<file path="src/rtl/if_fetch_queue_pkg.sv">
// Shared types for the fetch queue: pc reset value, FSM states, queue entry.
package if_fetch_queue_pkg;

    localparam int XLEN = 64;
    localparam int ILEN = 32;

    localparam logic [XLEN-1:0] PC_START = 64'h0000_0000_8000_0000;

    typedef enum logic [1:0] {
        S_BOOT,
        S_RUN,
        S_DRAIN
    } ifq_state_e;

    typedef struct packed {
        logic [XLEN-1:0] pc;
        logic [ILEN-1:0] inst;
    } fetch_entry_t;

endpackage

</file>
<file path="src/rtl/if_fetch_queue_fifo.sv">
// Small synchronous FIFO of {pc, inst} entries; flush beats push.
module if_fetch_queue_fifo
    import if_fetch_queue_pkg::*;
#(
    parameter int DEPTH = 4
) (
    input  logic                   clk,
    input  logic                   rst,
    input  logic                   flush,
    input  logic                   push,
    input  logic                   pop,
    input  fetch_entry_t           wdata,
    output fetch_entry_t           rdata,
    output logic [$clog2(DEPTH):0] count
);

    localparam int AW = $clog2(DEPTH);
    localparam logic [AW:0] FULL = (AW+1)'(DEPTH);

    fetch_entry_t  mem [DEPTH];
    logic [AW-1:0] rd_ptr;
    logic [AW-1:0] wr_ptr;
    logic          do_pop;
    logic          do_push;

    assign do_pop  = pop && (count != '0);
    assign do_push = push && ((count != FULL) || do_pop);
    assign rdata   = mem[rd_ptr];

    always_ff @(posedge clk) begin
        if (rst) begin
            rd_ptr <= '0;
            wr_ptr <= '0;
            count  <= '0;
            for (int i = 0; i < DEPTH; i++) begin
                mem[i] <= '0;
            end
        end else if (flush) begin
            rd_ptr <= '0;
            wr_ptr <= '0;
            count  <= '0;
        end else begin
            if (do_push) begin
                mem[wr_ptr] <= wdata;
                wr_ptr      <= wr_ptr + AW'(1);
            end
            if (do_pop) begin
                rd_ptr <= rd_ptr + AW'(1);
            end
            count <= count + (AW+1)'(do_push) - (AW+1)'(do_pop);
        end
    end

    // Credit accounting upstream must make an overflowing push impossible.
    assert property (@(posedge clk) disable iff (rst || flush)
        !(push && (count == FULL) && !do_pop));

endmodule

</file>
<file path="src/rtl/if_fetch_queue.sv">
// Fetch front end: credit-limited imem requests, response queue, redirect drain.
// Optional IFQ_PERF_EN adds issue and decode-starvation counters.
module if_fetch_queue
    import if_fetch_queue_pkg::*;
#(
    parameter int              DEPTH    = 4,
    parameter logic [XLEN-1:0] PC_RESET = PC_START
) (
    input  logic            clk,
    input  logic            rst,
    input  logic            redirect_valid,
    input  logic [XLEN-1:0] redirect_pc,
    output logic            imem_req,
    output logic [XLEN-1:0] imem_addr,
    input  logic            imem_gnt,
    input  logic            imem_rvalid,
    input  logic [ILEN-1:0] imem_rdata,
    output logic            out_valid,
    output logic [XLEN-1:0] out_pc,
    output logic [ILEN-1:0] out_inst,
`ifdef IFQ_PERF_EN
    output logic [63:0]     perf_fetch_cnt,
    output logic [63:0]     perf_stall_cnt,
`endif
    input  logic            out_ready
);

    localparam int CW = $clog2(DEPTH) + 1;
    localparam logic [CW:0] CREDIT = (CW+1)'(DEPTH);

    ifq_state_e      state;
    ifq_state_e      state_n;
    logic [XLEN-1:0] fetch_pc;
    logic [XLEN-1:0] resp_pc;
    logic [CW-1:0]   outstanding;
    logic [CW-1:0]   drop_cnt;
    logic [CW-1:0]   drop_n;
    logic [CW-1:0]   count;
    logic            issue;
    logic            rsp;
    logic            push;
    logic            pop;
    logic            dropping;
    fetch_entry_t    wr_entry;
    fetch_entry_t    head;

    // Dropped in-flight fetches still hold a credit until they return.
    assign imem_req  = (state != S_BOOT)
                    && (({1'b0, count} + {1'b0, outstanding}) < CREDIT);
    assign imem_addr = fetch_pc;
    assign issue     = imem_req && imem_gnt;
    assign rsp       = imem_rvalid;
    assign dropping  = drop_cnt != '0;
    assign push      = rsp && !dropping && !redirect_valid;
    assign out_valid = count != '0;
    assign pop       = out_valid && out_ready;
    assign out_pc    = head.pc;
    assign out_inst  = head.inst;
    assign wr_entry  = '{pc: resp_pc, inst: imem_rdata};

    always_comb begin
        drop_n = drop_cnt;
        if (redirect_valid) begin
            drop_n = outstanding + CW'(issue) - CW'(rsp);
        end else if (rsp && dropping) begin
            drop_n = drop_cnt - CW'(1);
        end
    end

    always_comb begin
        state_n = state;
        unique case (state)
            S_BOOT:          state_n = S_RUN;
            S_RUN, S_DRAIN:  state_n = (drop_n != '0) ? S_DRAIN : S_RUN;
            default:         state_n = S_BOOT;
        endcase
    end

    always_ff @(posedge clk) begin
        if (rst) begin
            state       <= S_BOOT;
            fetch_pc    <= PC_RESET;
            resp_pc     <= PC_RESET;
            outstanding <= '0;
            drop_cnt    <= '0;
        end else begin
            state       <= state_n;
            drop_cnt    <= drop_n;
            outstanding <= outstanding + CW'(issue) - CW'(rsp);
            if (redirect_valid) begin
                fetch_pc <= redirect_pc;
                resp_pc  <= redirect_pc;
            end else begin
                if (issue) fetch_pc <= fetch_pc + 64'd4;
                if (push)  resp_pc  <= resp_pc + 64'd4;
            end
        end
    end

    if_fetch_queue_fifo #(
        .DEPTH (DEPTH)
    ) u_fifo (
        .clk   (clk),
        .rst   (rst),
        .flush (redirect_valid),
        .push  (push),
        .pop   (pop),
        .wdata (wr_entry),
        .rdata (head),
        .count (count)
    );

`ifdef IFQ_PERF_EN
    always_ff @(posedge clk) begin
        if (rst) begin
            perf_fetch_cnt <= '0;
            perf_stall_cnt <= '0;
        end else begin
            if (issue) perf_fetch_cnt <= perf_fetch_cnt + 64'd1;
            if (out_ready && !out_valid) perf_stall_cnt <= perf_stall_cnt + 64'd1;
        end
    end
`endif

endmodule

</file>
<file path="config.mk">
export PLATFORM = ihp-sg13g2
export DESIGN_NAME = if_fetch_queue
export DESIGN_NICKNAME = d
export VERILOG_FILES = /design/src/rtl/if_fetch_queue_pkg.sv /design/src/rtl/if_fetch_queue_fifo.sv /design/src/rtl/if_fetch_queue.sv
export SDC_FILE = /design/constraint.sdc
export NUM_CORES = 1
export LEC_CHECK = 0
export ABC_AREA = 1
export BUFFER_PORTS_ARGS = -buffer_cell sg13g2_buf_2
export CAP_MARGIN = 5
export CORE_MARGIN = 24
export CORE_UTILIZATION = 25
export CTS_CLUSTER_SIZE = 7
export DETAILED_ROUTE_END_ITERATION = 16
export MAX_ROUTING_LAYER = Metal4
export SLEW_MARGIN = 10
export SYNTH_ARGS = -nofsm -noshare
export SYNTH_HDL_FRONTEND = slang
export SYNTH_HIERARCHICAL = 1
export SYNTH_SLANG_ARGS = --single-unit
</file>
<file path="constraint.sdc">
create_clock -name clk -period 3.1 [get_ports clk]
set_input_delay 0.775 -clock clk [delete_from_list [all_inputs] [get_ports clk]]
set_output_delay 0.775 -clock clk [all_outputs]
set_load 0.03 [all_outputs]
</file>
==> results.ini, run 1 <==
[synth]
yosys_warnings=4
ys_top_cells_by_count=nand2_1 (731), dfrbpq_1 (527), o21ai_1 (461), a21oi_1 (375), inv_1 (340)
synthSimpleGateAreaFrac=0.187
synth_area_leaders=dfrbpq_1 (53%), nand2_1 (11%), o21ai_1 (8.5%), a21oi_1 (6.9%), inv_1 (3.8%)
muxShareOfSynthArea=0
synth.avg_cell_area_um2=14.8
ys_ff_latch=527
synthDistinctLibCells=34
synthFlopType=dfrbpq_1
synth_comb_area_leader=compound AO/OA/AOI/OAI gates
seq_area_frac_synth=0.526
synth_top_cell_by_area=dfrbpq_1
synth.most_common_cell=nand2_1
syn_area_mm2=0.0491
syn_inst=3322
synth-compound-area-share=0.197
synthXorXnorAreaFrac=0.00947
synth_top_cell_area_share=0.526

[clock_network]
clk_path_buf_depth=3
clock_latency_ps=350
clock-root-buffer=buf_16
numCtsBuffers=93
htreeDepth=4
cts_hold_buf=0
post-cts-setup-buffers=0
cts_tree=built
cts_sinks=527
cts_resized=0
clkSlewWorstSetupHoldPaths_ps=30

[worst_setup_path]
criticalPathCategory=flip-flop to flip-flop
crit_path_start_kind=flip-flop
slowest_stage=dfrbpq_1
crit_family=simple AND/OR/NAND/NOR gates
r2r_cells=20
worst_path_most_repeated_cell=nand3_1
crit_chain=nand3_1 > nor2b_2 > nand3_1 > nor2b_2 > nand3_1 > nor2_2 > nand3_1 > nor3_2 > nand2_2 > inv_2 > nand3_1 > nor3_2 > buf_2 > nand4_1 > buf_2 > nor3_2 > nand3_1 > nand2b_2 > nand3_1 > a21oi_2
cp_max_fo=5
slowest_delay_ps=240
regToRegStartpoint=imem_addr[3]
end_kind=flip-flop
arrival_ps=3100
cp.required_ps=3330
r2r_end=imem_addr[63]
worst-path-buf-inv=3
reg2reg_slack_ps=230

[routing]
dr.pass1.iters=5
postRouteWirelength_mm=126
viasPerCell=5.73
drt_iter0_markers=1280
wl_per_cell_um=28.9
vias=25000
wl_metal3_mm=62.4
ant_nets=0
drc=0
wl_metal2_mm=60.3
wl_metal4_mm=3.11

[floorplanning]
placementRows=116
initial_core_util=0.253
die_x_um=491
dieHeight_um=491
core-area_mm2=0.194
n_tap_cell=0
ioPinCount=264
dieArea_mm2=0.241

[sta]
worst_slack_ps=229
whs_ps=285
max_slew.worst_pin.slew_ps=429
relSlewSlack=0.829
max_freq_mhz=348
hold_viol=0
fin_crit_sh=0.926
finalMaxSlewViolations=0
fin_skew_ps=18.7
finalSetupViolCount=0
fanout_violations=1
fin_crit_ps=2870

[power_and_ir_drop]
vdd_drop_max_mv=15.7
power_density_mw_per_mm2=299
p_leak_nw=8600

[placement]
place_area_mm2=0.0560
preCtsSetupSlack_ps=181
dpl.cell_count=4243
dp_hpwl_mm=102
routabilityCongestion=0.649
port_buffers=263

[finish]
drive_above_1_share=0.101
final_area_mm2=0.0605
nNetsFinal=4452
stdcell_count=4353
n_antenna_cell=0
area_growth_syn_to_layout_pct=23.4
fin_util=0.312

[global_routing]
overflow=0
antenna_found_initial=0
gr-usage-all-layers=0.0916
grt_pass1_wl_mm=187
grt_pass1_vias=26100
grt_max_degree=17

[hold_path]
hold_depth=2
worstHoldEndpoint=u_fifo/mem[1][79]
hp-class=flip-flop to flip-flop
hp-start=u_fifo/mem[1][79]

[run_status]
outcome=finished, violations left
failed_checks=fanout limit

[job]
cap_viol_max_count=0

-- registers in the layout (all words and copies together) (netlist names), named ones only --
signal,cells
u_fifo/mem,384
imem_addr,64
resp_pc,62
u_fifo/rd_ptr,2
state,2
outstanding,3
drop_cnt,3
u_fifo/count,3
u_fifo/wr_ptr,2
-- power by group --
part | switching, mW | internal (mW) | total [mW]
combinational | 1.00 | 0.413 | 1.42
clock | 2.29 | 4.58 | 6.88
sequential | 0.193 | 9.59 | 9.79
total | 3.48 | 14.6 | 18.1
-- layer usage --
layer,track usage,vias to the layer above,share of wire
Metal2,0.148,11500,0.48
Metal4,0.000222,0,0.025
Metal1,-,13000,-
Metal5,-,-,0
Metal3,0.120,481,0.50
-- logic make-up (layout without fill, tap and decap cells) --
kind of cell              Yosys count  in the layout
and+or+nand+nor                  1168           1168
buffers and inverters             572           1078
xor gates and xnor gates           32             32
AOI/OAI and AO/OA                1021           1021
other                               2            527
DFF                               527            527
-- stage by stage --
step	power (mW)	setup TNS [ps]
6_report	18.1	0
5_1_grt	18.6	-33.6
4_1_cts	18.2	0
3_5_place_dp	11.3	0
3_3_place_gp	11.3	0
2_1_floorplan	10.7	0
-- final cells by class --
cell class / count / area [um^2]
tie cells: 527 / 3820
repair buffers: 635 / 5240
flip-flops and latches: 527 / 25800
clock buffers: 98 / 4450
fillers: 13000 / 134000
inverters: 345 / 1890
multi-input cells: 2221 / 19300
-- worst max-delay path by stage --
stage          cells after the start           endpoint         start  slack [ps]
2_1_floorplan                     18  u_fifo/mem[2][73]   imem_rvalid         560
3_3_place_gp                      13  u_fifo/mem[1][24]   imem_rvalid         230
3_5_place_dp                      18      imem_addr[63]  imem_addr[3]         180
4_1_cts                           18      imem_addr[63]  imem_addr[3]         190
5_1_grt                           19      imem_addr[61]  imem_addr[2]         -10
6_report                          20      imem_addr[63]  imem_addr[3]         230
-- worst min-delay path: cells and delay by family (launching register included) --
family / cells / cell delay (ps)
DFF: 1 / 170
AOI/OAI and AO/OA: 1 / 40
and+or+nand+nor: 1 / 40
-- cells in the final DEF, fill, tap and decap left out, drive strengths merged --
cell type    n
nand2      740
buf        733
dfrbpq     527
tiehi      527
o21ai      461
a21oi      376
inv        345
nor2       192
a22oi      166
nand3       82
nor3        46
nand2b      25
nand4       23
xnor2       22
nor2b       20
a221oi      15
nand3b      14
nor4        10
xor2        10
and2         9
and3         5
a21o         3
or2          2
No activity file was read; power rests on OpenSTA's default activity.
==> inputs of run 2 (changes only) <==
--- a/config.mk
+++ b/config.mk
@@ -10,10 +10,11 @@
 export CAP_MARGIN = 5
 export CORE_MARGIN = 24
 export CORE_UTILIZATION = 25
+export CTS_BUF_LIST = sg13g2_buf_2
 export CTS_CLUSTER_SIZE = 7
 export DETAILED_ROUTE_END_ITERATION = 16
 export MAX_ROUTING_LAYER = Metal4
-export SLEW_MARGIN = 10
+export SLEW_MARGIN = 40
 export SYNTH_ARGS = -nofsm -noshare
 export SYNTH_HDL_FRONTEND = slang
 export SYNTH_HIERARCHICAL = 1
==> run 2 against run 1 <==
Combinational power about the same. Clock power shrank 53%. Power is 21% lower. The flow still finishes with violations (fanout limit). Critical endpoint is now imem_addr[4]. Global-route usage about the same. Largest cell class unchanged. Cell count rose by 4.4%.
==> results.ini, run 2 (synthesized netlist as in run 1, its figures left out) <==
[worst_setup_path]
arrival_ps=3710
r2r_end=imem_addr[4]
r2r_cells=37
cp-startpoint=imem_addr[4]
cp_max_fo=4
criticalPathCategory=flip-flop to flip-flop
slowest_delay_ps=230
crit_path_start_kind=flip-flop
end_kind=flip-flop
crit_end=imem_addr[4]
reg2reg_slack_ps=20
slowest_stage=dfrbpq_1
regToRegStartpoint=imem_addr[4]
cp.required_ps=3730
worst_path_most_repeated_cell=buf_1

[floorplanning]
initial_core_util=0.253
die_x_um=491
dieArea_mm2=0.241
n_tap_cell=0
ioPinCount=264
core-area_mm2=0.194
dieHeight_um=491
placementRows=116

[sta]
max_slew.worst_pin.slew_ps=442
finalMaxSlewViolations=0
relSlewSlack=0.824
finalSetupViolCount=0
max_freq_mhz=325
hold_viol=0
setup-tns-final_ps=0
fin_crit_sh=0.994
fanout_violations=1
fin_crit_ps=3080
fin_skew_ps=56.3

[global_routing]
grt_most_used_layer=Metal2
antenna_found_initial=1
grt_use_metal3=0.121
gr-usage-all-layers=0.0919
grt_util_metal4=0.000188
use_metal2=0.148
overflow=0
grt_pass1_wl_mm=188
grt_pass1_vias=26600
grt_max_degree=17

[placement]
place_area_mm2=0.0560
port_buffers=263
dpl.cell_count=4243
dp_hpwl_mm=102
routabilityCongestion=0.649

[clock_network]
clock-root-buffer=buf_2
cts_tree=built
clk_path_buf_depth=4
numCtsBuffers=183
clock_latency_ps=750
clkSlewWorstSetupHoldPaths_ps=60
htreeDepth=5
cts_sinks=527

[routing]
dr.pass1.iters=5
postRouteWirelength_mm=127
drc=0
wl_per_cell_um=28.0
viasPerCell=5.60
ant_nets=0
vias=25500
drt_iter0_markers=1461

[finish]
stdcell_count=4546
largest-register=u_fifo/mem
final_common_cell=nand2_1
area_growth_syn_to_layout_pct=19.3
final_area_mm2=0.0586
n_antenna_cell=0
final_cell_mix=nand2_1 (731), tiehi (527), dfrbpq_1 (525)
largest_reg_flops=384
drive_above_1_share=0.125
nNetsFinal=4578

[power_and_ir_drop]
p_total_mw=14.3
vdd_drop_max_mv=4.72
power_density_mw_per_mm2=245
p_leak_nw=8610

[run_status]
failed_checks=fanout limit
outcome=finished, violations left

[job]
cap_viol_max_count=0

[hold_path]
hp-class=input pin to flip-flop

run 2: stage by stage:
stage               hold slack, ps  utilization  setup WS [ps]
floorplan                      267            -            564
global placement               277        0.288            230
detailed placement             281        0.288            181
CTS                            153        0.299           2.13
global route                  83.4        0.301           -115
finish                         249        0.301           18.5
run 2: how the worst min path moves through the flow:
stage | endpoint | depth (start not counted) | startpoint | slack (ps)
after floorplan | u_fifo/mem[2][55] | 2 | u_fifo/mem[2][55] | 270
after global placement | u_fifo/mem[0][17] | 2 | u_fifo/mem[0][17] | 280
after detailed placement | u_fifo/mem[0][51] | 2 | u_fifo/mem[0][51] | 280
after CTS | imem_addr[0] | 3 | redirect_pc[0] | 150
after global routing | imem_addr[0] | 3 | redirect_pc[0] | 80
final | imem_addr[0] | 3 | redirect_pc[0] | 250
run 2: where the power goes:
group          internal (mW)  switching (mW)  total [mW]
sequential              9.52           0.192        9.71
clock                   1.28            1.92        3.21
combinational          0.414           0.999        1.41
run 2: layout make-up:
type	count	area [um^2]
Multi-Input combinational cell	2221	19300
Sequential cell	527	25800
Timing Repair Buffer	671	5570
Clock buffer	189	1710
Clock inverter	66	396
Tie cell	527	3820
Inverter	345	1890
Fill cell	13300	136000
run 2: layer usage:
layer	wire length, um	up-vias	share of wire
Metal4	3390	0	0.027
Metal3	62900	522	0.49
Metal1	-	13300	-
Metal5	0	-	0
Metal2	61000	11600	0.48
run 2: worst max-delay path: cells and delay by family, from the launching register on:
family | cells | cell delay, ps
AOI/OAI and AO/OA | 2 | 170
and+or+nand+nor | 3 | 270
DFF | 1 | 230
buffers and inverters | 32 | 2280
run 2: timing repair:
action / 4_1_cts / 5_1_grt
hold buffers: 0 / 0
setup endpoints to repair: 13 / 57
setup buffers: 0 / 48
pin swaps: 0 / 9
gates resized for setup: 5 / 24
